Note: the PDK is modified. The flow below ran on ASAP7 with modified .lib files, in which the cells' delays, pin capacitances and power were randomly rescaled. The results are therefore not those of the original ASAP7. The other PDK files (.lef, .gds, wire RC) are unchanged.

`config.mk`:
```
export PLATFORM = asap7
export DESIGN_NAME = axi4_lite_master_arbiter_flat
export DESIGN_NICKNAME = d
export VERILOG_FILES = /design/src/rtl/axi4_lite_master_arbiter_pkg.sv /design/src/rtl/axi4_lite_master_arbiter_if.sv /design/src/rtl/axi4_lite_master_arbiter_rr_arbiter.sv /design/src/rtl/axi4_lite_master_arbiter.sv /design/src/flat_wrapper.sv
export SDC_FILE = /design/constraint.sdc
export NUM_CORES = 1
export LEC_CHECK = 0
export BC_NLDM_LIB_FILES = /design/modified/asap7sc7p5t_AO_RVT_FF_nldm_211120.lib /design/modified/asap7sc7p5t_INVBUF_RVT_FF_nldm_220122.lib /design/modified/asap7sc7p5t_OA_RVT_FF_nldm_211120.lib /design/modified/asap7sc7p5t_SIMPLE_RVT_FF_nldm_211120.lib /design/modified/asap7sc7p5t_SEQ_RVT_FF_nldm_220123.lib
export BUFFER_PORTS_ARGS = -buffer_cell BUFx2_ASAP7_75t_R
export CAP_MARGIN = 20
export CELL_PAD_IN_SITES_DETAIL_PLACEMENT = 2
export CELL_PAD_IN_SITES_GLOBAL_PLACEMENT = 2
export CORE_ASPECT_RATIO = 0.75
export CORE_MARGIN = 1
export CORE_UTILIZATION = 27
export CORNER = BC
export CTS_BUF_LIST = BUFx4_ASAP7_75t_R
export DETAILED_ROUTE_END_ITERATION = 12
export GPL_TIMING_DRIVEN = 0
export MAX_ROUTING_LAYER = M5
export PLACE_DENSITY_LB_ADDON = 0.1
export SLEW_MARGIN = 20
export SYNTH_ARGS = -nofsm -noshare
export SYNTH_HDL_FRONTEND = slang
export SYNTH_HIERARCHICAL = 1
export SYNTH_MINIMUM_KEEP_SIZE = 0
export SYNTH_SLANG_ARGS = --single-unit
```
`constraint.sdc`:
```
# times in ps, capacitances in fF
create_clock -name i_aclk -period 409 [get_ports i_aclk]
set_input_delay 40.9 -clock i_aclk [delete_from_list [all_inputs] [get_ports i_aclk]]
set_output_delay 40.9 -clock i_aclk [all_outputs]
set_load 3 [all_outputs]
```
`src/rtl/axi4_lite_master_arbiter_pkg.sv`:
```
// Shared types for the AXI4-Lite master arbiter: response codes, FSM states and the
// constant protection value driven on AWPROT/ARPROT.
package axi4_lite_master_arbiter_pkg;

  typedef enum logic [1:0] {
    RespOkay   = 2'b00,
    RespExOkay = 2'b01,
    RespSlvErr = 2'b10,
    RespDecErr = 2'b11
  } resp_t;

  typedef enum logic [2:0] {
    StIdle,
    StWrAwW,
    StWrB,
    StRdAr,
    StRdR,
    StRsp
  } state_t;

  localparam logic [2:0] PROT_DEFAULT = 3'b000;

endpackage

```
`src/rtl/axi4_lite_master_arbiter_if.sv`:
```
// AXI4-Lite bus bundle between the arbiter (master) and a register slave.
interface axi4_lite_master_arbiter_if #(
  parameter int unsigned ADDR_W = 32,
  parameter int unsigned DATA_W = 32
);
  logic [ADDR_W-1:0]   awaddr;
  logic [2:0]          awprot;
  logic                awvalid;
  logic                awready;
  logic [DATA_W-1:0]   wdata;
  logic [DATA_W/8-1:0] wstrb;
  logic                wvalid;
  logic                wready;
  logic [1:0]          bresp;
  logic                bvalid;
  logic                bready;
  logic [ADDR_W-1:0]   araddr;
  logic [2:0]          arprot;
  logic                arvalid;
  logic                arready;
  logic [DATA_W-1:0]   rdata;
  logic [1:0]          rresp;
  logic                rvalid;
  logic                rready;

  modport master (
    output awaddr, awprot, awvalid, wdata, wstrb, wvalid, bready, araddr, arprot, arvalid,
           rready,
    input  awready, wready, bresp, bvalid, arready, rdata, rresp, rvalid
  );

  modport slave (
    input  awaddr, awprot, awvalid, wdata, wstrb, wvalid, bready, araddr, arprot, arvalid,
           rready,
    output awready, wready, bresp, bvalid, arready, rdata, rresp, rvalid
  );
endinterface

```
`src/rtl/axi4_lite_master_arbiter_rr_arbiter.sv`:
```
// Combinational round-robin picker: first requester at or above i_ptr, wrapping at N.
module axi4_lite_master_arbiter_rr_arbiter #(
  parameter  int unsigned N     = 4,
  localparam int unsigned IDX_W = (N > 1) ? $clog2(N) : 1
) (
  input  logic [N-1:0]     i_req,
  input  logic [IDX_W-1:0] i_ptr,
  output logic [N-1:0]     o_grant,
  output logic [IDX_W-1:0] o_grant_idx
);

  int unsigned w_idx;
  logic        w_found;

  always_comb begin
    o_grant     = '0;
    o_grant_idx = '0;
    w_found     = 1'b0;
    w_idx       = 0;
    for (int unsigned k = 0; k < N; k++) begin
      w_idx = (32'(i_ptr) + k) % N;
      if (!w_found && i_req[w_idx]) begin
        w_found        = 1'b1;
        o_grant[w_idx] = 1'b1;
        o_grant_idx    = IDX_W'(w_idx);
      end
    end
  end

endmodule

```
`src/rtl/axi4_lite_master_arbiter.sv`:
```
// Shares one AXI4-Lite master port between N_REQ requesters; round-robin grant,
// one outstanding single-beat transaction, one-cycle completion pulse to the owner.
module axi4_lite_master_arbiter
  import axi4_lite_master_arbiter_pkg::*;
#(
  parameter int unsigned N_REQ  = 4,
  parameter int unsigned ADDR_W = 32,
  parameter int unsigned DATA_W = 32
) (
  input  logic                        i_aclk,
  input  logic                        i_aresetn,
  input  logic [N_REQ-1:0]            i_req_valid,
  output logic [N_REQ-1:0]            o_req_ready,
  input  logic [N_REQ-1:0]            i_req_write,
  input  logic [N_REQ*ADDR_W-1:0]     i_req_addr,
  input  logic [N_REQ*DATA_W-1:0]     i_req_wdata,
  input  logic [N_REQ*DATA_W/8-1:0]   i_req_wstrb,
  output logic [N_REQ-1:0]            o_rsp_valid,
  output logic [DATA_W-1:0]           o_rsp_rdata,
  output logic [1:0]                  o_rsp_resp,
  axi4_lite_master_arbiter_if.master  m_axi
);

  localparam int unsigned IDX_W  = (N_REQ > 1) ? $clog2(N_REQ) : 1;
  localparam int unsigned STRB_W = DATA_W / 8;

  state_t              r_state;
  state_t              w_state_nxt;
  logic [IDX_W-1:0]    r_ptr;
  logic [IDX_W-1:0]    r_grant_idx;
  logic [ADDR_W-1:0]   r_addr;
  logic [DATA_W-1:0]   r_wdata;
  logic [STRB_W-1:0]   r_wstrb;
  logic                r_awvalid;
  logic                r_wvalid;
  logic                r_arvalid;
  logic [DATA_W-1:0]   r_rsp_rdata;
  resp_t               r_rsp_resp;
  logic [N_REQ-1:0]    w_grant;
  logic [IDX_W-1:0]    w_grant_idx;

  axi4_lite_master_arbiter_rr_arbiter #(
    .N (N_REQ)
  ) u_rr_arbiter (
    .i_req       (i_req_valid),
    .i_ptr       (r_ptr),
    .o_grant     (w_grant),
    .o_grant_idx (w_grant_idx)
  );

  assign m_axi.awaddr  = r_addr;
  assign m_axi.awprot  = PROT_DEFAULT;
  assign m_axi.awvalid = r_awvalid;
  assign m_axi.wdata   = r_wdata;
  assign m_axi.wstrb   = r_wstrb;
  assign m_axi.wvalid  = r_wvalid;
  assign m_axi.araddr  = r_addr;
  assign m_axi.arprot  = PROT_DEFAULT;
  assign m_axi.arvalid = r_arvalid;
  assign o_rsp_rdata   = r_rsp_rdata;
  assign o_rsp_resp    = r_rsp_resp;

  always_comb begin
    w_state_nxt  = r_state;
    o_req_ready  = '0;
    o_rsp_valid  = '0;
    m_axi.bready = 1'b0;
    m_axi.rready = 1'b0;
    unique case (r_state)
      StIdle: begin
        if (|i_req_valid) begin
          o_req_ready = w_grant;
          w_state_nxt = i_req_write[w_grant_idx] ? StWrAwW : StRdAr;
        end
      end
      StWrAwW: begin
        // AW and W complete independently; leave once neither is still pending.
        if ((!r_awvalid || m_axi.awready) && (!r_wvalid || m_axi.wready)) begin
          w_state_nxt = StWrB;
        end
      end
      StWrB: begin
        m_axi.bready = 1'b1;
        if (m_axi.bvalid) w_state_nxt = StRsp;
      end
      StRdAr: begin
        if (m_axi.arready) w_state_nxt = StRdR;
      end
      StRdR: begin
        m_axi.rready = 1'b1;
        if (m_axi.rvalid) w_state_nxt = StRsp;
      end
      StRsp: begin
        o_rsp_valid[r_grant_idx] = 1'b1;
        w_state_nxt              = StIdle;
      end
      default: w_state_nxt = StIdle;
    endcase
  end

  always_ff @(posedge i_aclk) begin
    if (!i_aresetn) begin
      r_state     <= StIdle;
      r_ptr       <= '0;
      r_grant_idx <= '0;
      r_addr      <= '0;
      r_wdata     <= '0;
      r_wstrb     <= '0;
      r_awvalid   <= 1'b0;
      r_wvalid    <= 1'b0;
      r_arvalid   <= 1'b0;
      r_rsp_rdata <= '0;
      r_rsp_resp  <= RespOkay;
    end else begin
      r_state <= w_state_nxt;
      case (r_state)
        StIdle: begin
          if (|i_req_valid) begin
            r_grant_idx <= w_grant_idx;
            r_ptr       <= (w_grant_idx == IDX_W'(N_REQ - 1)) ? '0 : w_grant_idx + IDX_W'(1);
            r_addr      <= i_req_addr[w_grant_idx*ADDR_W +: ADDR_W];
            r_wdata     <= i_req_wdata[w_grant_idx*DATA_W +: DATA_W];
            r_wstrb     <= i_req_wstrb[w_grant_idx*STRB_W +: STRB_W];
            r_awvalid   <= i_req_write[w_grant_idx];
            r_wvalid    <= i_req_write[w_grant_idx];
            r_arvalid   <= !i_req_write[w_grant_idx];
          end
        end
        StWrAwW: begin
          if (m_axi.awready) r_awvalid <= 1'b0;
          if (m_axi.wready)  r_wvalid  <= 1'b0;
        end
        StWrB: begin
          if (m_axi.bvalid) begin
            r_rsp_resp  <= resp_t'(m_axi.bresp);
            r_rsp_rdata <= '0;
          end
        end
        StRdAr: begin
          if (m_axi.arready) r_arvalid <= 1'b0;
        end
        StRdR: begin
          if (m_axi.rvalid) begin
            r_rsp_rdata <= m_axi.rdata;
            r_rsp_resp  <= resp_t'(m_axi.rresp);
          end
        end
        default: ;
      endcase
    end
  end

endmodule

```
`src/flat_wrapper.sv`:
```
// flat-port wrapper written by rule: the top's interface ports become plain ports
module axi4_lite_master_arbiter_flat import axi4_lite_master_arbiter_pkg::*;
#(
  parameter int unsigned N_REQ  = 4,
  parameter int unsigned ADDR_W = 32,
  parameter int unsigned DATA_W = 32
)
  (i_aclk, i_aresetn, i_req_valid, o_req_ready, i_req_write, i_req_addr, i_req_wdata, i_req_wstrb, o_rsp_valid, o_rsp_rdata, o_rsp_resp, m_axi_awaddr, m_axi_awprot, m_axi_awvalid, m_axi_wdata, m_axi_wstrb, m_axi_wvalid, m_axi_bready, m_axi_araddr, m_axi_arprot, m_axi_arvalid, m_axi_rready, m_axi_awready, m_axi_wready, m_axi_bresp, m_axi_bvalid, m_axi_arready, m_axi_rdata, m_axi_rresp, m_axi_rvalid);
  axi4_lite_master_arbiter_if #(.ADDR_W(ADDR_W), .DATA_W(DATA_W)) m_axi_i ();
  input  logic i_aclk;
  input  logic i_aresetn;
  input  logic [N_REQ-1:0] i_req_valid;
  output logic [N_REQ-1:0] o_req_ready;
  input  logic [N_REQ-1:0] i_req_write;
  input  logic [N_REQ*ADDR_W-1:0] i_req_addr;
  input  logic [N_REQ*DATA_W-1:0] i_req_wdata;
  input  logic [N_REQ*DATA_W/8-1:0] i_req_wstrb;
  output logic [N_REQ-1:0] o_rsp_valid;
  output logic [DATA_W-1:0] o_rsp_rdata;
  output logic [1:0] o_rsp_resp;
  output wire logic [$bits(m_axi_i.awaddr)-1:0] m_axi_awaddr;
  output wire logic [$bits(m_axi_i.awprot)-1:0] m_axi_awprot;
  output wire logic [$bits(m_axi_i.awvalid)-1:0] m_axi_awvalid;
  output wire logic [$bits(m_axi_i.wdata)-1:0] m_axi_wdata;
  output wire logic [$bits(m_axi_i.wstrb)-1:0] m_axi_wstrb;
  output wire logic [$bits(m_axi_i.wvalid)-1:0] m_axi_wvalid;
  output wire logic [$bits(m_axi_i.bready)-1:0] m_axi_bready;
  output wire logic [$bits(m_axi_i.araddr)-1:0] m_axi_araddr;
  output wire logic [$bits(m_axi_i.arprot)-1:0] m_axi_arprot;
  output wire logic [$bits(m_axi_i.arvalid)-1:0] m_axi_arvalid;
  output wire logic [$bits(m_axi_i.rready)-1:0] m_axi_rready;
  input wire logic [$bits(m_axi_i.awready)-1:0] m_axi_awready;
  input wire logic [$bits(m_axi_i.wready)-1:0] m_axi_wready;
  input wire logic [$bits(m_axi_i.bresp)-1:0] m_axi_bresp;
  input wire logic [$bits(m_axi_i.bvalid)-1:0] m_axi_bvalid;
  input wire logic [$bits(m_axi_i.arready)-1:0] m_axi_arready;
  input wire logic [$bits(m_axi_i.rdata)-1:0] m_axi_rdata;
  input wire logic [$bits(m_axi_i.rresp)-1:0] m_axi_rresp;
  input wire logic [$bits(m_axi_i.rvalid)-1:0] m_axi_rvalid;
  assign m_axi_awaddr = m_axi_i.awaddr;
  assign m_axi_awprot = m_axi_i.awprot;
  assign m_axi_awvalid = m_axi_i.awvalid;
  assign m_axi_wdata = m_axi_i.wdata;
  assign m_axi_wstrb = m_axi_i.wstrb;
  assign m_axi_wvalid = m_axi_i.wvalid;
  assign m_axi_bready = m_axi_i.bready;
  assign m_axi_araddr = m_axi_i.araddr;
  assign m_axi_arprot = m_axi_i.arprot;
  assign m_axi_arvalid = m_axi_i.arvalid;
  assign m_axi_rready = m_axi_i.rready;
  assign m_axi_i.awready = m_axi_awready;
  assign m_axi_i.wready = m_axi_wready;
  assign m_axi_i.bresp = m_axi_bresp;
  assign m_axi_i.bvalid = m_axi_bvalid;
  assign m_axi_i.arready = m_axi_arready;
  assign m_axi_i.rdata = m_axi_rdata;
  assign m_axi_i.rresp = m_axi_rresp;
  assign m_axi_i.rvalid = m_axi_rvalid;
  axi4_lite_master_arbiter #(.N_REQ(N_REQ), .ADDR_W(ADDR_W), .DATA_W(DATA_W)) u_core (.i_aclk(i_aclk), .i_aresetn(i_aresetn), .i_req_valid(i_req_valid), .o_req_ready(o_req_ready), .i_req_write(i_req_write), .i_req_addr(i_req_addr), .i_req_wdata(i_req_wdata), .i_req_wstrb(i_req_wstrb), .o_rsp_valid(o_rsp_valid), .o_rsp_rdata(o_rsp_rdata), .o_rsp_resp(o_rsp_resp), .m_axi(m_axi_i));
endmodule
```
`asap7_excerpts/config.mk`:
```
# From asap7/config.mk (excerpt)
# The design's config.mk overrides what is set with ?=.
export DONT_USE_CELLS          = *x1p*_ASAP7* *xp*_ASAP7*
export DONT_USE_CELLS          += SDF* ICG*
export PLACE_DENSITY ?= 0.60
export MIN_ROUTING_LAYER       ?= M2
export MIN_CLK_ROUTING_LAYER   ?= M4
export MAX_ROUTING_LAYER       ?= M7
```
`asap7_excerpts/tech.lef`:
```
# From asap7/lef/asap7_tech_1x_201209.lef (excerpt)
LAYER M1
  TYPE ROUTING ;
  DIRECTION VERTICAL ;
  PITCH 0.036 ;
  WIDTH 0.018 ;
END M1
LAYER M2
  TYPE ROUTING ;
  DIRECTION HORIZONTAL ;
  WIDTH 0.018 ;
  PITCH 0.045 0.036 ;
END M2
LAYER M3
  TYPE ROUTING ;
  DIRECTION VERTICAL ;
  PITCH 0.036 ;
  WIDTH 0.018 ;
END M3
LAYER M4
  TYPE ROUTING ;
  DIRECTION HORIZONTAL ;
  PITCH 0.048 ;
  WIDTH 0.024 ;
END M4
LAYER M5
  TYPE ROUTING ;
  DIRECTION VERTICAL ;
  PITCH 0.048 ;
  WIDTH 0.024 ;
END M5
LAYER M6
  TYPE ROUTING ;
  DIRECTION HORIZONTAL ;
  PITCH 0.064 ;
  WIDTH 0.032 ;
END M6
LAYER M7
  TYPE ROUTING ;
  DIRECTION VERTICAL ;
  PITCH 0.064 ;
  WIDTH 0.032 ;
  TYPE ROUTING ;
  DIRECTION VERTICAL ;
END M7
# From asap7/lef/asap7sc7p5t_28_R_1x_220121a.lef (excerpt)
SITE asap7sc7p5t
  CLASS CORE ;
  SIZE 0.054 BY 0.270 ;
END asap7sc7p5t
```
`asap7_excerpts/setRC.tcl`:
```
# From asap7/setRC.tcl (excerpt)
# kohm/um and fF/um, for estimates until the routed wires are extracted.
set_layer_rc -layer M2 -resistance 4.62311E-02 -capacitance 1.84542E-01
set_layer_rc -layer M3 -resistance 3.63251E-02 -capacitance 1.53955E-01
set_layer_rc -layer M4 -resistance 2.03083E-02 -capacitance 1.89434E-01
set_layer_rc -layer M5 -resistance 1.93005E-02 -capacitance 1.71593E-01
set_layer_rc -layer M6 -resistance 1.18619E-02 -capacitance 1.76146E-01
set_layer_rc -layer M7 -resistance 1.25311E-02 -capacitance 1.47030E-01
set_wire_rc -signal -resistance 3.23151E-02 -capacitance 1.73323E-01
set_wire_rc -clock -resistance 5.13971E-02 -capacitance 1.44549E-01
```
`asap7_excerpts/modified/cells.lib`:
```
/* Modified .lib (not the original ASAP7 values) */
/* Excerpt of the modified library that the flow read. Cells: for some kinds of gate, the type with
   the most total area after synthesis of the first run. Some cells of the worst setup path after
   synthesis of the first run are included. Delay tables are given for some arcs of that path, cut
   to the rows and columns near its slews and loads. Further tables are examples, with their first
   few index points only. Units and nominal conditions, the same in each file, are given once.
   Everything else is left out. */
/* /design/modified/asap7sc7p5t_AO_RVT_FF_nldm_211120.lib (modified) */
library (asap7sc7p5t_AO_RVT_FF_nldm_211120) {
  delay_model : table_lookup;
  capacitive_load_unit (1,ff);
  leakage_power_unit : "1pW";
  time_unit : "1ps";
  voltage_unit : "1V";
  nom_voltage : 0.77;
  lu_table_template (delay_template_7x7_x1) {
    variable_1 : input_net_transition;
    variable_2 : total_output_net_capacitance;
  }
  cell (AO21x1_ASAP7_75t_R) {
    area : 0.08748;
    leakage_power () {
      value : 202.577;
    }
    pin (Y) {
      direction : output;
      function : "(A1 * A2) + (B)";
      max_capacitance : 46.08;
      timing () {
        related_pin : "A1";
        timing_sense : positive_unate;
        timing_type : combinational;
        cell_fall (delay_template_7x7_x1) {
          index_1 ("10, 20, 40");
          index_2 ("0.72, 1.44, 2.88");
          values ( \
            "18.5845, 21.1601, 25.6298", \
            "21.9786, 24.5753, 29.0534", \
            "26.9445, 29.5996, 34.2062" \
          );
        }
      }
    }
    pin (A1) {
      direction : input;
      capacitance : 0.930012;
    }
    pin (A2) {
      direction : input;
      capacitance : 0.951259;
    }
    pin (B) {
      direction : input;
      capacitance : 0.951694;
    }
  }
}
/* /design/modified/asap7sc7p5t_INVBUF_RVT_FF_nldm_220122.lib (modified) */
library (asap7sc7p5t_INVBUF_RVT_FF_nldm_211120) {
  lu_table_template (delay_template_7x7_x1) {
    variable_1 : input_net_transition;
    variable_2 : total_output_net_capacitance;
  }
  cell (BUFx2_ASAP7_75t_R) {
    area : 0.0729;
    leakage_power () {
      value : 136.556;
    }
    pin (Y) {
      direction : output;
      function : "A";
      max_capacitance : 92.16;
      timing () {
        related_pin : "A";
        timing_sense : positive_unate;
        timing_type : combinational;
        cell_fall (delay_template_7x7_x1) {
          index_1 ("40, 80");
          index_2 ("5.76, 11.52");
          values ( \
            "25.096, 31.1059", \
            "31.0408, 37.2171" \
          );
        }
      }
    }
    pin (A) {
      direction : input;
      capacitance : 0.767466;
    }
  }
  cell (INVx1_ASAP7_75t_R) {
    area : 0.04374;
    leakage_power () {
      value : 53.8167;
    }
    pin (Y) {
      direction : output;
      function : "!A";
      max_capacitance : 46.08;
      timing () {
        related_pin : "A";
        timing_sense : negative_unate;
        timing_type : combinational;
        cell_rise (delay_template_7x7_x1) {
          index_1 ("10, 20, 40");
          index_2 ("1.44, 2.88, 5.76");
          values ( \
            "11.4041, 16.3647, 26.2441", \
            "15.021, 20.8966, 30.7813", \
            "20.0021, 27.8729, 39.7912" \
          );
        }
      }
    }
    pin (A) {
      direction : input;
      capacitance : 1.04609;
    }
  }
}
/* /design/modified/asap7sc7p5t_OA_RVT_FF_nldm_211120.lib (modified) */
library (asap7sc7p5t_OA_RVT_FF_nldm_211120) {
  lu_table_template (delay_template_7x7_x1) {
    variable_1 : input_net_transition;
    variable_2 : total_output_net_capacitance;
  }
  power_lut_template (power_template_7x7_x1) {
    variable_1 : input_transition_time;
    variable_2 : total_output_net_capacitance;
  }
  cell (OA211x2_ASAP7_75t_R) {
    area : 0.11664;
    leakage_power () {
      value : 284.563;
    }
    pin (Y) {
      direction : output;
      function : "(A1 * B * C) + (A2 * B * C)";
      max_capacitance : 92.16;
      internal_power () {
        related_pin : "C";
        when : "(!A1 * A2 * B)";
        rise_power (power_template_7x7_x1) {
          index_1 ("5, 10, 20");
          index_2 ("1.44, 2.88, 5.76");
          values ( \
            "0.162054, 0.16629, 0.17281", \
            "0.160551, 0.164644, 0.171221", \
            "0.158685, 0.162143, 0.16416" \
          );
        }
      }
    }
    pin (A1) {
      direction : input;
      capacitance : 0.752221;
    }
    pin (A2) {
      direction : input;
      capacitance : 0.792882;
    }
    pin (B) {
      direction : input;
      capacitance : 0.607454;
    }
    pin (C) {
      direction : input;
      capacitance : 0.621693;
    }
  }
  cell (OA21x2_ASAP7_75t_R) {
    area : 0.10206;
    pin (Y) {
      direction : output;
      function : "(A1 * B) + (A2 * B)";
      max_capacitance : 92.16;
      timing () {
        related_pin : "A2";
        timing_sense : positive_unate;
        timing_type : combinational;
        cell_rise (delay_template_7x7_x1) {
          index_1 ("5, 10, 20, 40");
          index_2 ("1.44, 2.88");
          values ( \
            "12.9322, 15.0906", \
            "14.1037, 16.2619", \
            "16.421, 18.5735", \
            "19.5913, 21.8" \
          );
        }
      }
    }
    pin (A1) {
      direction : input;
      capacitance : 0.859516;
    }
    pin (A2) {
      direction : input;
      capacitance : 0.901401;
    }
    pin (B) {
      direction : input;
      capacitance : 0.884486;
    }
  }
}
/* /design/modified/asap7sc7p5t_SIMPLE_RVT_FF_nldm_211120.lib (modified) */
library (asap7sc7p5t_SIMPLE_RVT_FF_nldm_250407) {
  lu_table_template (delay_template_7x7) {
    variable_1 : input_net_transition;
    variable_2 : total_output_net_capacitance;
  }
  power_lut_template (power_template_7x7) {
    variable_1 : input_transition_time;
    variable_2 : total_output_net_capacitance;
  }
  cell (AND2x2_ASAP7_75t_R) {
    area : 0.08748;
    cell_leakage_power : 197.401;
    leakage_power () {
      value : 197.401;
    }
    pin (Y) {
      direction : output;
      function : "(A * B)";
      max_capacitance : 92.16;
      internal_power () {
        related_pin : "B";
        rise_power (power_template_7x7) {
          index_1 ("5, 10");
          index_2 ("1.44, 2.88");
          values ( \
            "0.490853, 0.507244", \
            "0.483431, 0.497758" \
          );
        }
      }
    }
    pin (A) {
      direction : input;
      capacitance : 0.814359;
    }
    pin (B) {
      direction : input;
      capacitance : 0.830896;
    }
  }
  cell (AND3x2_ASAP7_75t_R) {
    area : 0.10206;
    pin (Y) {
      direction : output;
      function : "(A * B * C)";
      max_capacitance : 92.16;
      timing () {
        related_pin : "C";
        timing_sense : positive_unate;
        timing_type : combinational;
        cell_rise (delay_template_7x7) {
          index_1 ("5, 10, 20");
          index_2 ("2.88, 5.76, 11.52");
          values ( \
            "31.1663, 37.5316, 48.5667", \
            "32.0739, 38.4427, 49.4699", \
            "33.7495, 40.1075, 51.1361" \
          );
        }
      }
    }
    pin (A) {
      direction : input;
      capacitance : 0.941941;
    }
    pin (B) {
      direction : input;
      capacitance : 0.881762;
    }
    pin (C) {
      direction : input;
      capacitance : 0.929546;
    }
  }
  cell (NAND2x1_ASAP7_75t_R) {
    area : 0.08748;
    cell_leakage_power : 138.013;
    leakage_power () {
      value : 138.013;
    }
    pin (Y) {
      direction : output;
      function : "(!A) + (!B)";
      max_capacitance : 46.08;
      timing () {
        related_pin : "A";
        timing_sense : negative_unate;
        timing_type : combinational;
        cell_rise (delay_template_7x7) {
          index_1 ("5, 10");
          index_2 ("1.44, 2.88, 5.76");
          values ( \
            "9.0742, 12.6938, 19.8044", \
            "10.6096, 14.2539, 21.3907" \
          );
        }
      }
    }
    pin (A) {
      direction : input;
      capacitance : 1.23004;
    }
    pin (B) {
      direction : input;
      capacitance : 1.23183;
    }
  }
  cell (NOR2x1_ASAP7_75t_R) {
    area : 0.08748;
    cell_leakage_power : 91.7458;
    leakage_power () {
      value : 91.7458;
    }
    pin (Y) {
      direction : output;
      function : "(!A * !B)";
      max_capacitance : 46.08;
      timing () {
        related_pin : "A";
        timing_sense : negative_unate;
        timing_type : combinational;
        cell_rise (delay_template_7x7) {
          index_1 ("5, 10, 20");
          index_2 ("0.72, 1.44");
          values ( \
            "7.13901, 9.12662", \
            "8.42133, 10.4724", \
            "10.0734, 12.5188" \
          );
        }
      }
    }
    pin (A) {
      direction : input;
      capacitance : 1.27464;
    }
    pin (B) {
      direction : input;
      capacitance : 1.2919;
    }
  }
  cell (OR3x1_ASAP7_75t_R) {
    area : 0.08748;
    cell_leakage_power : 116.491;
    leakage_power () {
      value : 116.491;
    }
    pin (Y) {
      direction : output;
      function : "(A) + (B) + (C)";
      max_capacitance : 46.08;
      timing () {
        related_pin : "A";
        timing_sense : positive_unate;
        timing_type : combinational;
        cell_rise (delay_template_7x7) {
          index_1 ("5, 10");
          index_2 ("0.72, 1.44");
          values ( \
            "8.68741, 10.4975", \
            "9.91121, 11.7236" \
          );
        }
      }
    }
    pin (A) {
      direction : input;
      capacitance : 0.673306;
    }
    pin (B) {
      direction : input;
      capacitance : 0.631583;
    }
    pin (C) {
      direction : input;
      capacitance : 0.665656;
    }
  }
  cell (TIELOx1_ASAP7_75t_R) {
    area : 0.04374;
    cell_leakage_power : 2.54347;
    leakage_power () {
      value : 2.54347;
    }
    pin (L) {
      direction : output;
      function : "0";
    }
  }
  cell (XOR2x2_ASAP7_75t_R) {
    area : 0.16038;
    cell_leakage_power : 370.642;
    leakage_power () {
      value : 370.642;
    }
    pin (Y) {
      direction : output;
      function : "(A * !B) + (!A * B)";
      max_capacitance : 92.16;
      timing () {
        related_pin : "A";
        timing_sense : non_unate;
        timing_type : combinational;
        cell_rise (delay_template_7x7) {
          index_1 ("5, 10, 20");
          index_2 ("1.44, 2.88");
          values ( \
            "29.5733, 32.8831", \
            "31.4519, 34.7669", \
            "34.7189, 38.0368" \
          );
        }
      }
    }
    pin (A) {
      direction : input;
      capacitance : 1.06553;
    }
    pin (B) {
      direction : input;
      capacitance : 1.15746;
    }
  }
}
/* /design/modified/asap7sc7p5t_SEQ_RVT_FF_nldm_220123.lib (modified) */
library (asap7sc7p5t_SEQ_RVT_FF_nldm_220123) {
  lu_table_template (delay_template_7x7) {
    variable_1 : input_net_transition;
    variable_2 : total_output_net_capacitance;
  }
  power_lut_template (passive_power_template_7x1) {
    variable_1 : input_transition_time;
  }
  cell (DFFHQNx1_ASAP7_75t_R) {
    area : 0.2916;
    leakage_power () {
      value : 263.721;
    }
    pin (QN) {
      direction : output;
      function : "IQN";
      max_capacitance : 46.08;
      timing () {
        related_pin : "CLK";
        timing_sense : non_unate;
        timing_type : rising_edge;
        cell_fall (delay_template_7x7) {
          index_1 ("5, 10");
          index_2 ("0.72, 1.44, 2.88");
          values ( \
            "39.954, 44.3784, 51.5412", \
            "41.845, 46.2732, 53.4378" \
          );
        }
      }
    }
    pin (CLK) {
      direction : input;
      capacitance : 0.767355;
      internal_power () {
        when : "(!D * !QN)";
        fall_power (passive_power_template_7x1) {
          index_1 ("5, 10");
          values ( \
            "0.401466, 0.398225" \
          );
        }
      }
    }
    pin (D) {
      direction : input;
      capacitance : 0.913384;
    }
    ff (IQN,IQNN) {
      clocked_on : "CLK";
      next_state : "!D";
    }
  }
}
```
Results with the modified .lib:
Word level (Yosys, flattened, before mapping)
Index checks and enable logic that the tools add are counted.

operators by class
  add/subtract/negate cells = 4
  multiply operators = 0
  div/mod/pow operators = 0
  $lt $le $gt $ge = 11
  eq/ne operators = 13
  shifts and indexed selects = 3
  muxes and demuxes = 58
  bitwise logic cells = 3
  reductions and logical operators = 28

operator list
  cell                   count
  $shiftx A128 B8 Y32    2
  $mux W32               2
  $pmux W32 S2           1
  $mux W4                7
  $mux W1                20
  $lt A2 B3 Y1 const B   6
  $mux W2                8
  $shiftx A16 B5 Y4      1
  $mux W3                5
  $pmux W3 S5            1
  $or A4 B4 Y4           3
  $reduce_and A3 Y1      4
  $bmux W1 S2            5
  $demux W1 S2           5
  $ge A2 B1 Y1 const B   5
  $ne A2 B2 Y1 const B   5
  $logic_and A1 B1 Y1    9
  $eq A3 B2 Y1 const B   2
  $eq A3 B3 Y1 const B   2
  $logic_not A1 Y1       6
  $pmux W1 S2            3
  $reduce_bool A2 Y1     3
  $reduce_and A5 Y1      1
  $add A2 B1 Y2 const B  2
  other kinds (9)        12

word-level totals
  register bits after elaboration = 112
  latch bits = 0
  RAM bits = 0
  ROM bits = 0
  word-level logic and storage cells = 131
  memories kept = 0

Longest topological paths before layout
Gate-level depths: netlist of the first run.

  depth in word-level cells = 17
  mapped depth = 13
  depth with buffers taken out = 10

Cells and area by module
Netlist of the first run, hierarchy kept.

modules (own cells, without submodules)
  module                               instances  cells an instance  area each (um2)  seq. area each (um2)
  axi4_lite_master_arbiter             1          1006               109.306          32.659
  axi4_lite_master_arbiter_rr_arbiter  1          33                 3.630            0.000

Worst setup path after synthesis of the first run
Ideal clock, no wire load.

  path type = register to register
  start point = register u_core.r_ptr[1]
  end point = register u_core.r_state[1]
  library setup time = 18.6 ps
  arrival = 308.0 ps
  setup slack = 82.4 ps
  stages on the path, launching flop included = 13
  path buffers = 2
  clock period less this slack = 326.6 ps
  cell sequence = DFFHQNx1 > INVx1 > BUFx12f > INVx8 > NAND2x1 > AO21x1 > AND3x2 > INVx1 > BUFx2 > AO21x1 > NAND3x1 > AND5x1 > OA21x2

on the way
  word-level cells in the longest chain between the ends = 17
  elaborated cells on any way between the ends = 29
  classes of those cells = add/sub (3); mux (20); reduce/logical (6)

ends and longest elaborated chain
  element                                                 RTL line                                   text
  start: declaration                                      axi4_lite_master_arbiter.sv:29             logic [IDX_W-1:0] r_ptr;
  start signal: assignment                                axi4_lite_master_arbiter.sv:120            r_ptr <= (w_grant_idx == IDX_W'(N_REQ - 1)) ? '0 : w_grant_idx + IDX_W'(1);
  branches (longest 11 deep; another with $add A2 B1 Y2)  n/a
  $mux W2 *                                               axi4_lite_master_arbiter_rr_arbiter.sv:22  if (!w_found && i_req[w_idx]) begin
  net u_core.w_grant_idx[0]                               axi4_lite_master_arbiter.sv:40             logic [IDX_W-1:0] w_grant_idx;
  $bmux W1 S2 *                                           axi4_lite_master_arbiter.sv:73             w_state_nxt = i_req_write[w_grant_idx] ? StWrAwW : StRdAr;
  $mux W1 (implied by the code) *                         axi4_lite_master_arbiter.sv:73
  $mux W2 *                                               axi4_lite_master_arbiter.sv:73
  $mux W3 *                                               axi4_lite_master_arbiter.sv:71             if (|i_req_valid) begin
  $pmux W3 S5 *                                           axi4_lite_master_arbiter.sv:69             unique case (r_state)
  end signal: assignment                                  axi4_lite_master_arbiter.sv:103            r_state <= StIdle;
  end signal: assignment                                  axi4_lite_master_arbiter.sv:115            r_state <= w_state_nxt;
  end: declaration                                        axi4_lite_master_arbiter.sv:27             state_t r_state;

Mark *: on every way through the listed nets, which the timed path passes. The select of a mux whose other input is x is not followed.
A chain may end at the register's enable or synchronous reset.

Worst setup path after layout of the first run
Same ends and word-level chain as after synthesis.

Use of the excerpt's cells after synthesis of the first run
cells by type
  library cell      count  area of all instances (um2)
  DFFHQNx1          112    32.659
  OA211x2           143    16.680
  AND2x2            112    9.798
  INVx1             205    8.967
  NAND2x1           98     8.573
  BUFx2             108    7.873
  AO21x1            65     5.686
  OR3x1             4      0.350
  OA21x2            3      0.306
  AND3x2            2      0.204
  NOR2x1            2      0.175
  XOR2x2            1      0.160
  TIELOx1           1      0.044
  other types (28)  183    21.462
  total             1039   112.937

Slew, load and delay along the worst setup path after synthesis of the first run
Ideal clock, no wire load.

start of the path
  path type = register to register
  clock arrival at the launching flip-flop = 0.0 ps

arc by arc
  library cell  timing arc  transitions   input slew (ps)  load capacitance (fF)  cell delay (ps)  output arrival (ps)
  DFFHQNx1      CLK -> QN   rise -> fall  0.0              1.05                   40.1             40.1
  INVx1         A -> Y      fall -> rise  18.5             4.40                   25.4             65.5
  BUFx12f       A -> Y      rise -> rise  38.2             17.99                  19.5             84.9
  INVx8         A -> Y      rise -> fall  12.9             4.89                   7.9              92.8
  NAND2x1       A -> Y      fall -> rise  8.7              1.88                   11.3             104.2
  AO21x1        A1 -> Y     rise -> rise  15.4             0.93                   17.3             121.4
  AND3x2        C -> Y      rise -> rise  10.7             3.35                   33.2             154.7
  INVx1         A -> Y      rise -> fall  21.1             5.97                   28.7             183.3
  BUFx2         A -> Y      fall -> fall  41.9             10.27                  30.1             213.4
  AO21x1        A1 -> Y     fall -> fall  24.8             1.46                   25.9             239.3
  NAND3x1       C -> Y      fall -> rise  13.0             0.81                   12.8             252.1
  AND5x1        E -> Y      rise -> rise  14.6             0.90                   40.5             292.6
  OA21x2        A2 -> Y     rise -> rise  18.7             0.91                   15.3             308.0

end of the path
  arrival = 308.0 ps
  required time = 390.4 ps
  setup slack = 82.4 ps

Results with the modified .lib:
==> run summary, run 1 <==
* 2.69 microns — average wire length per cell after detail routing
* 23 — pin count of the biggest net entering global routing
* 69.6 ps — transition time of the tightest slew-check pin
* 6.75 — via count normalized by instance count
* 1039 — Mapped Cells
* 0 — remaining antenna violation count
* DFFHQNx1 29%, OA211x2 15%, AND2x2 8.7% — largest cells by area after synthesis
* 17500 nW/um^2 — PwrDens
* 28.9% — share of the synthesized area in the top cell type
* 0 — post_cts resized
* 3.35 mV — highest ir drop seen on vdd
* 6490 microns — wire length of the first global-routing pass
* 0 — setup bufs post-CTS
* no — setup repair after global routing missed its margin
* 0 — total congestion overflow
* 1820 microns — sum of routed wire segments on M2
* 12 — depth of the worst register-to-register path
* 112 — clock net sink count
* 2.84 GHz — Max Fclk
* 2829 — Filler Cell Count
* 395 ps — Data arrival, critical path
* 0 — final-report setup violation count
* 413 sq um — placeable core region
* 9 — number of buffers inserted during clock tree synthesis
* 36.0% — Area growth, synth to finish
* 468 — buffers added on ports
* INVx1 — most frequently used cell type in the post-synthesis netlist
* u_core/r_ptr[1] — reg2reg start
* 353 ps — final period demand of the worst path
* 0 — hold bufs inserted after CTS
* m_axi_rdata[13] — Hold Startpoint
* complete, no violations — outcome
* 51 ps — clock latency on the worst-skew pair
* 56 ps — register-to-register setup slack
* 4460 microns — sum of routed wire length over all layers
* 65 — Placement Rows
* 112 — flip-flop and latch count after synthesis
* 2 — CTS max path bufs
* 0% — share of synthesized registers carrying an async set or reset
* BUFx4 — root buffer selected by CTS
* 0.109 sq um — per-instance average area after synthesis
* 10 — maximum fanout encountered on the critical timing path
* 0.622 — weighted congestion reported at the end of routability-driven placement
* 60.8 sq um — area used by multi-input combinational logic
* 32.7 sq um — Storage cell area
* 34 ps — clock edge transition at the registers on the reported setup and hold paths
* 58.0% — share of post-route cells with drive strength above 1
* 1790 microns — amount of wire on M3 after detailed routing
* 86.2% — fin crit share
* u_core/o_rsp_rdata[13] — Endpoint, Worst Hold
* 3 — WHS Path Cells
* 0 — ant diodes
* done — TritonCTS clock tree
* 78.3% — worst rel slew slack
* 19.7 microns — Die Span Y
* 11200 — via count
* 4.18 ps — clk_skew
* 0 ps — Total Negative Setup Slacks
* flop to flop — worst setup path class
* 0 — number of failing hold endpoints at the final stage
* 13.6% — global router's overall resource usage
* 1846 — net count of the finished layout
* 184 nW — leakage power
* DFFHQNx1 — leading register cell type out of synthesis
* 505 sq um — full die area
* 34 — total of warnings raised by yosys
* 27.3% — starting density of the core
* 476 — IO Pins
* 233 — number of design-rule violations left by the first detailed-router iteration
* 41 — number of library cell types mapped by synthesis
* 452 ps — required time at the endpoint of the critical path
* flop — element type at the critical path end
* 337 microns — Detail Route M4 WL
* DFFHQNx1 — Synth area leader
* 4 — first-pass detailed-route iteration total
* 3750 microns — half-perimeter wire length of the detailed placement result
* 0 — Residual DRC
* 37.2% — final design utilization
* 0 — number of pins exceeding their max-slew limit in the final report
* flop — launching element type of the critical path
* u_core/r_state[1] — end of the worst register-to-register path
* 25.6 microns — die span in x
* 28.9% — sequential-to-total area share from yosys stat
* 205 x INVx1, 143 x OA211x2, 112 x AND2x2, 112 x DFFHQNx1, 108 x BUFx2 — top cells by count, synth
* 11400 — via count of the first global-routing pass
* 3 — H-tree lvl count
* 0 — count of max-cap constraint violations
* 113 sq um — synthesized cell area
* input port to flop — Hold WC Path Type
==> placed cells by master (no fill, tap or decap), types with 2 or more instances in the layout <==
| cell type | instances |
|---|---|
| AND2x2 | 112 |
| INVx1 | 205 |
| OR2x2 | 2 |
| AO221x1 | 24 |
| AND2x4 | 2 |
| BUFx4f | 4 |
| OR3x1 | 4 |
| BUFx6f | 3 |
| OA211x2 | 143 |
| OA21x2 | 3 |
| AND4x1 | 3 |
| OA22x2 | 2 |
| AOI22x1 | 2 |
| NAND3x1 | 2 |
| INVx4 | 2 |
| AND3x2 | 2 |
| OAI21x1 | 45 |
| CKINVDCx8 | 2 |
| AOI211x1 | 2 |
| TIELOx1 | 6 |
| BUFx4 | 9 |
| BUFx3 | 11 |
| AOI21x1 | 4 |
| AO21x1 | 65 |
| INVx5 | 3 |
| AND3x1 | 31 |
| BUFx2 | 576 |
| NAND2x1 | 98 |
| NOR2x1 | 2 |
| DFFHQNx1 | 112 |
| AO32x1 | 32 |
==> flip-flops by register name (all words and copies together) (netlist names) <==
name                  flops
u_core/m_axi.wvalid       1
u_core/m_axi.araddr      32
u_core/r_ptr              2
u_core/r_grant_idx        2
u_core/m_axi.awvalid      1
u_core/m_axi.arvalid      1
u_core/o_rsp_rdata       32
u_core/m_axi.wdata       32
u_core/r_state            3
u_core/m_axi.wstrb        4
u_core/o_rsp_resp         2
==> layout make-up <==
cell class              instances  area share (%)
well taps                     130            2.47
plain buffers                 127            6.51
inverters                     209            6.11
clock buffers                   9           0.598
tie cells                       6           0.171
multi-input cells             590            39.6
flip-flops and latches        112            21.3
repair buffers                468            22.2
clock inverters                 7            1.05
==> worst max-delay path by stage <==
stage	from	endpoint	slack, ps	cells past startpoint
after detailed placement	u_core/r_ptr[1]	u_core/r_state[1]	58	12
after global routing	u_core/r_ptr[1]	u_core/r_state[1]	43	12
after CTS	u_core/r_ptr[1]	u_core/r_state[1]	58	12
final	u_core/r_ptr[1]	u_core/r_state[1]	56	12
after global placement	u_core/r_ptr[1]	u_core/r_state[1]	59	12
after floorplan	u_core/r_ptr[1]	u_core/r_state[1]	82	12
==> where the power goes <==
| group | internal (W) | total (W) | switching (W) |
|---|---|---|---|
| sequential | 0.000359 | 0.000424 | 0.0000653 |
| clock | 0.0000631 | 0.000304 | 0.000241 |
| combinational | 0.000718 | 0.00196 | 0.00124 |
| total | 0.00114 | 0.00269 | 0.00155 |
==> through the flow <==
step	total power, W	std cells	hold WS [ps]	area [sq um]	setup slack, ps
after floorplan	0.00194	1044	57.7	113	82.4
after global placement	0.00240	1642	60.9	151	59.2
after detailed placement	0.00241	1642	60.4	151	58.4
after CTS	0.00272	1658	12.6	154	57.5
after global routing	0.00281	1658	11.9	154	43.3
final	0.00269	1658	15.6	154	56.4
==> routing by layer <==
| layer | GRT usage (%) | share of wire (%) | vias up |
|---|---|---|---|
| M7 | - | 0 | - |
| M6 | - | 0 | 0 |
| M5 | 6.83 | 12 | 0 |
| M4 | 3.60 | 7.6 | 385 |
| M3 | 18.2 | 40 | 665 |
| M2 | 23.3 | 41 | 5751 |
| M1 | - | - | 4391 |
==> critical path, stage by stage (launching register included) <==
cell and delay [ps]:
DFFHQNx1 51, INVx1 27, BUFx12f 19, INVx8 9, NAND2x1 12, AO21x1 19
AND3x2 35, INVx1 33, BUFx2 33, AO21x1 29, NAND3x1 14, AND5x1 41
OA21x2 16
==> kinds of logic (layout without fill, tap and decap cells) <==
kind of cell	count (synthesis)	in the layout	synth area share, %
buffers and inverters	336	820	17.2
other	1	6	0.0387
AOI/OAI and AO/OA	325	325	32.8
and+or+nand+nor	264	264	21.0
xor gates and xnor gates	1	1	0.142
DFF	112	112	28.9
Power figures use the tool's default switching activity.
==> run 2: changes to the inputs <==
CTS_CLUSTER_DIAMETER = 40   (was unset)
PLACE_DENSITY = 0.95   (was unset)
PLACE_DENSITY_LB_ADDON = unset   (was 0.1)
Results with the modified .lib:
==> run 2 against run 1 <==
  * Die area unchanged
  * Power down 0.28%
  * Sequential power about the same
  * Routed wire length up 1.7%
  * Non-clock buffer count unchanged
  * Hold slack gained 1.8 ps
  * Clock-buffer cell count rose by 1
  * First-iteration DRC count is 25% lower
  * Via count rose by 2.2%
  * Critical path type unchanged
  * Largest power group unchanged
  * Highest routed layer unchanged
==> run summary, run 2 (synthesis results as in run 1) <==
* complete, no violations — outcome
* 0 — ant diodes
* 2 — WHS Path Cells
* 27.3% — starting density of the core
* 468 — buffers added on ports
* 29 ps — clock edge transition at the registers on the reported setup and hold paths
* 5.47 ps — clk_skew
* 11400 — via count
* done — TritonCTS clock tree
* 0.00154 W — net switching power of the design
* 15.8% — Flop pwr share
* 0 — post_cts resized
* 52 ps — clock latency on the worst-skew pair
* 0 ps — Total Negative Setup Slacks
* 576 x BUFx2, 205 x INVx1, 143 x OA211x2 — commonest non-fill, non-tap cells in the layout
* 13.7% — global router's overall resource usage
* 505 sq um — full die area
* 71.3 ps — transition time of the tightest slew-check pin
* 0 — number of failing hold endpoints at the final stage
* 9 — number of buffers inserted during clock tree synthesis
* 2 — CTS max path bufs
* 6550 microns — wire length of the first global-routing pass
* 61.7 ps — setup ws final
* 1846 — net count of the finished layout
* 174 — number of design-rule violations left by the first detailed-router iteration
* 62 ps — register-to-register setup slack
* 25.6 microns — die span in x
* 6.90 — via count normalized by instance count
* 413 sq um — placeable core region
* 112 — clock net sink count
* 2.88 GHz — Max Fclk
* 12 — depth of the worst register-to-register path
* 10 — maximum fanout encountered on the critical timing path
* 151 sq um — DP Area
* 452 ps — required time at the endpoint of the critical path
* 476 — IO Pins
* 19.7 microns — Die Span Y
* 73.6% — logic gate share of total power
* 0 — number of pins exceeding their max-slew limit in the final report
* 0 — count of max-cap constraint violations
* 58.0% — share of post-route cells with drive strength above 1
* 35.8% — Area growth, synth to finish
* 0 — total congestion overflow
* flop to flop — worst setup path class
* 391 ps — Data arrival, critical path
* 11900 — via count of the first global-routing pass
* u_core/m_axi.wdata[3] — Endpoint, Worst Hold
* input port to flop — Hold WC Path Type
* 84.9% — fin crit share
* 4530 microns — sum of routed wire length over all layers
* 77.7% — worst rel slew slack
* 0.652 — weighted congestion reported at the end of routability-driven placement
* 2.73 microns — average wire length per cell after detail routing
* 4.00 mV — highest ir drop seen on vdd
* 3840 microns — half-perimeter wire length of the detailed placement result
* BUFx4 — root buffer selected by CTS
* 183 nW — leakage power
* 0 — Residual DRC
* BUFx2 — most common library cell in the layout ignoring fill and taps
* 0 — remaining antenna violation count
* 0 — hold bufs inserted after CTS
* 65 — Placement Rows
* flop — element type at the critical path end
* u_core/r_ptr[1] — reg2reg start
* i_aresetn — Hold Startpoint
* 347 ps — final period demand of the worst path
* 0 — setup bufs post-CTS
* no — setup repair after global routing missed its margin
* 0.00114 W — total internal power
* 1658 — non-filler cells in the finished layout
* 10.6% — proportion of power drawn by the clock network
* 57.8 ps — Setup Slack @ Placement
* flop — launching element type of the critical path
* 0 — final-report setup violation count
* u_core/r_ptr[1] — Setup crit start
* u_core/r_state[1] — end of the worst register-to-register path
* 20 — pin count of the biggest net entering global routing
* 4 — first-pass detailed-route iteration total
* 17500 nW/um^2 — PwrDens
* 1642 — DP Cell Count
* 153 sq um — cell area after layout
* 57.5% — net switching share of the total power
* 3 — H-tree lvl count
run 2: how the worst max path moves through the flow:
| stage | to | slack [ps] | cells after the start |
|---|---|---|---|
| final | u_core/r_state[1] | 62 | 12 |
| after CTS | u_core/r_state[1] | 58 | 12 |
| after detailed placement | u_core/r_state[1] | 58 | 12 |
| after global placement | u_core/r_state[1] | 60 | 12 |
| after floorplan | u_core/r_state[1] | 82 | 12 |
| after global routing | u_core/r_state[1] | 44 | 12 |
run 2: power by group through the flow:
stage / registers [W] / logic, W / clock network (W)
6_report: 0.000424 / 0.00197 / 0.000283
5_1_grt: 0.000431 / 0.00206 / 0.000300
4_1_cts: 0.000425 / 0.00199 / 0.000290
2_1_floorplan: 0.000429 / 0.00151 / 0
3_5_place_dp: 0.000435 / 0.00199 / 0
3_3_place_gp: 0.000433 / 0.00196 / 0
run 2: routing by layer:
metal	vias up	GRT usage, %	wire length (microns)
M7	-	-	0
M5	0	5.79	449
M3	733	20.0	1990
M4	351	3.79	400
M1	4391	-	-
M6	0	-	0
M2	5960	22.1	1700
run 2: layout make-up:
cell class	count	area (sq um)
fill	2729	260
multi-input combinational	590	60.8
timing repair buffer	468	34.1
sequential	112	32.7
buffer	127	10.0
inverter	209	9.39
tap	130	3.79
clock inverter	6	1.25
clock buffer	10	1.02
tie	6	0.262
run 2: worst max-delay path: stages (launching register included):
cell	delay, ps
DFFHQNx1	49
INVx1	26
BUFx12f	19
INVx8	9
NAND2x1	12
AO21x1	18
AND3x2	34
INVx1	33
BUFx2	33
AO21x1	29
NAND3x1	14
AND5x1	41
OA21x2	16
run 2: metrics by stage:
| stage | hold WS (ps) | power [W] | util [%] |
|---|---|---|---|
| global route | 13.6 | 0.00279 | 37.1 |
| detailed placement | 60.3 | 0.00242 | 36.6 |
| floorplan | 57.7 | 0.00194 | - |
| finish | 17.4 | 0.00268 | 37.1 |
| CTS | 13.9 | 0.00271 | 37.1 |
| global placement | 59.4 | 0.00239 | 36.6 |
==> run 3: changes to the inputs <==
clock period = 351 ps   (was 409 ps; I/O delays follow)
Results with the modified .lib:
==> run 3 against run 2 <==
  * Critical path depth up 1
  * Die area unchanged
  * Cell area about the same
  * Sequential power up 17%
  * Routed wire length unchanged
  * Core utilization about the same
  * Hold slack worse by 5.8 ps
  * Clock power up 17%
  * Non-clock buffer count unchanged
  * Global-route usage unchanged
  * Clock-buffer cell count unchanged
  * Largest power group unchanged
==> run summary, run 3 (synthesis results as in run 1) <==
* 384 ps — Data arrival, critical path
* 3840 microns — half-perimeter wire length of the detailed placement result
* 3 — H-tree lvl count
* 65 — Placement Rows
* 58.2% — share of post-route cells with drive strength above 1
* 2.73 microns — average wire length per cell after detail routing
* DFFHQNx1 — master of the slowest instance on the critical path
* 73.6% — logic gate share of total power
* i_aresetn — Hold Startpoint
* flop — launching element type of the critical path
* 13 — depth of the worst register-to-register path
* 575 x BUFx2, 203 x INVx1, 143 x OA211x2 — commonest non-fill, non-tap cells in the layout
* 400 microns — Detail Route M4 WL
* 27.3% — starting density of the core
* 2727 — Filler Cell Count
* 3.00 GHz — Max Fclk
* 52 ps — clock latency on the worst-skew pair
* INVx2 -> BUFx12f -> INVx8 -> NAND2x1 -> AO21x1 -> AND3x2 -> BUFx2 -> BUFx2 -> BUFx3 -> BUFx2 -> OA211x2 -> OAI21x1 -> OA211x2 — critical-path cell list
* 15.8% — Flop pwr share
* 77.7% — worst rel slew slack
* 476 — IO Pins
* 183 nW — leakage power
* 55 ps — worst stage delay on the critical path
* 20 — pin count of the biggest net entering global routing
* 1990 microns — amount of wire on M3 after detailed routing
* 9 — number of buffers inserted during clock tree synthesis
* 11900 — via count of the first global-routing pass
* 4 — first-pass detailed-route iteration total
* 1700 microns — sum of routed wire segments on M2
* 10.6% — proportion of power drawn by the clock network
* 151 sq um — DP Area
* 0.652 — weighted congestion reported at the end of routability-driven placement
* 71.3 ps — transition time of the tightest slew-check pin
* 0 — remaining antenna violation count
* 0.00180 W — net switching power of the design
* 505 sq um — full die area
* BUFx4 — root buffer selected by CTS
* 20400 nW/um^2 — PwrDens
* 95.0% — fin crit share
* no — setup repair after global routing missed its margin
* 1846 — net count of the finished layout
* 57.5% — net switching share of the total power
* flop — element type at the critical path end
* 1658 — non-filler cells in the finished layout
* 11400 — via count
* 468 — buffers added on ports
* 0 — total congestion overflow
* input port to flop — Hold WC Path Type
* 29 ps — clock edge transition at the registers on the reported setup and hold paths
* complete, no violations — outcome
* 0 — Residual DRC
* 0.00133 W — total internal power
* 0 — hold bufs inserted after CTS
* 0 — ant diodes
* BUFx2 — Most common cell on crit path
* 334 ps — final period demand of the worst path
* 0 — number of failing hold endpoints at the final stage
* 13.7% — global router's overall resource usage
* 174 — number of design-rule violations left by the first detailed-router iteration
* 2 — WHS Path Cells
* 25.6 microns — die span in x
* 4530 microns — sum of routed wire length over all layers
* 153 sq um — cell area after layout
* 17 ps — register-to-register setup slack
* u_core/r_ptr[1] — Setup crit start
* 0 — final-report setup violation count
* 5.47 ps — clk_skew
* flop to flop — worst setup path class
* 6.90 — via count normalized by instance count
* done — TritonCTS clock tree
* 401 ps — required time at the endpoint of the critical path
* BUFx2 — most common library cell in the layout ignoring fill and taps
* 112 — clock net sink count
* 413 sq um — placeable core region
* 10 — maximum fanout encountered on the critical timing path
* u_core/r_ptr[1] — reg2reg start
* 2 — CTS max path bufs
* 0 — count of max-cap constraint violations
* 0 — number of pins exceeding their max-slew limit in the final report
* 6550 microns — wire length of the first global-routing pass
* 19.7 microns — Die Span Y
* 35.8% — Area growth, synth to finish
* 4.67 mV — highest ir drop seen on vdd
* 1642 — DP Cell Count
## run 3: cell types whose count changed in the layout (fill, tap and decap cells not counted)
cell   previous run  this run
INVx1           205       203
INVx2             1         3
BUFx2           576       575
BUFx3            11        12
## run 3: path summary, 6_finish.rpt
kind                             end
max          u_core/m_axi.araddr[22]
min            u_core/m_axi.wdata[3]
max reg2reg  u_core/m_axi.araddr[22]
min reg2reg     u_core/m_axi.awvalid
## run 3: through the flow
stage                     setup WS [ps]  total power, W  hold WS, ps  util (%)  setup TNS (ps)
after global routing               1.82         0.00326         7.83      37.1               0
final                              17.4         0.00313         11.6      37.1               0
after floorplan                    24.4         0.00226         57.0         -               0
after CTS                          3.81         0.00315         8.10      37.1               0
after global placement             2.09         0.00279         59.4      36.6               0
after detailed placement         -0.186         0.00282         60.3      36.6          -0.186
## run 3: cell type report
| class | instances | area (sq um) | share of cell area (%) |
|---|---|---|---|
| buffer | 127 | 10.0 | 6.53 |
| clock buffer | 10 | 1.02 | 0.665 |
| tie | 6 | 0.262 | 0.171 |
| clock inverter | 6 | 1.25 | 0.817 |
| multi-input combinational | 590 | 60.8 | 39.7 |
| inverter | 209 | 9.42 | 6.14 |
| tap | 130 | 3.79 | 2.47 |
| timing repair buffer | 468 | 34.1 | 22.2 |
| sequential | 112 | 32.7 | 21.3 |
## run 3: power by group through the flow
stage / Sequential [W] / Combinational, W / Clock [W]
after CTS: 0.000496 / 0.00232 / 0.000338
after detailed placement: 0.000507 / 0.00231 / 0
after floorplan: 0.000500 / 0.00176 / 0
final: 0.000495 / 0.00230 / 0.000330
after global routing: 0.000502 / 0.00240 / 0.000350
after global placement: 0.000504 / 0.00228 / 0
## run 3: critical path, delay by kind of cell, from the launching register on
family | cells | cell delay (ps)
flops | 1 | 55
compound gates | 4 | 69
buf+inv | 7 | 151
simple gates | 2 | 48
## run 3: timing repair
item / CTS / global route
hold endpoints to repair: 0 / 0
pin swaps: 0 / 0
setup buffers: 0 / 0
endpoints found under the setup margin: 1 / 23
resized for setup: 1 / 2
## run 3: layer usage
layer | up-vias | track usage (%) | part of all wire, %
M7 | - | - | 0
M6 | 0 | - | 0
M5 | 0 | 5.79 | 9.9
M4 | 351 | 3.79 | 8.8
M3 | 733 | 20.0 | 44
M2 | 5960 | 22.1 | 37
M1 | 4391 | - | -
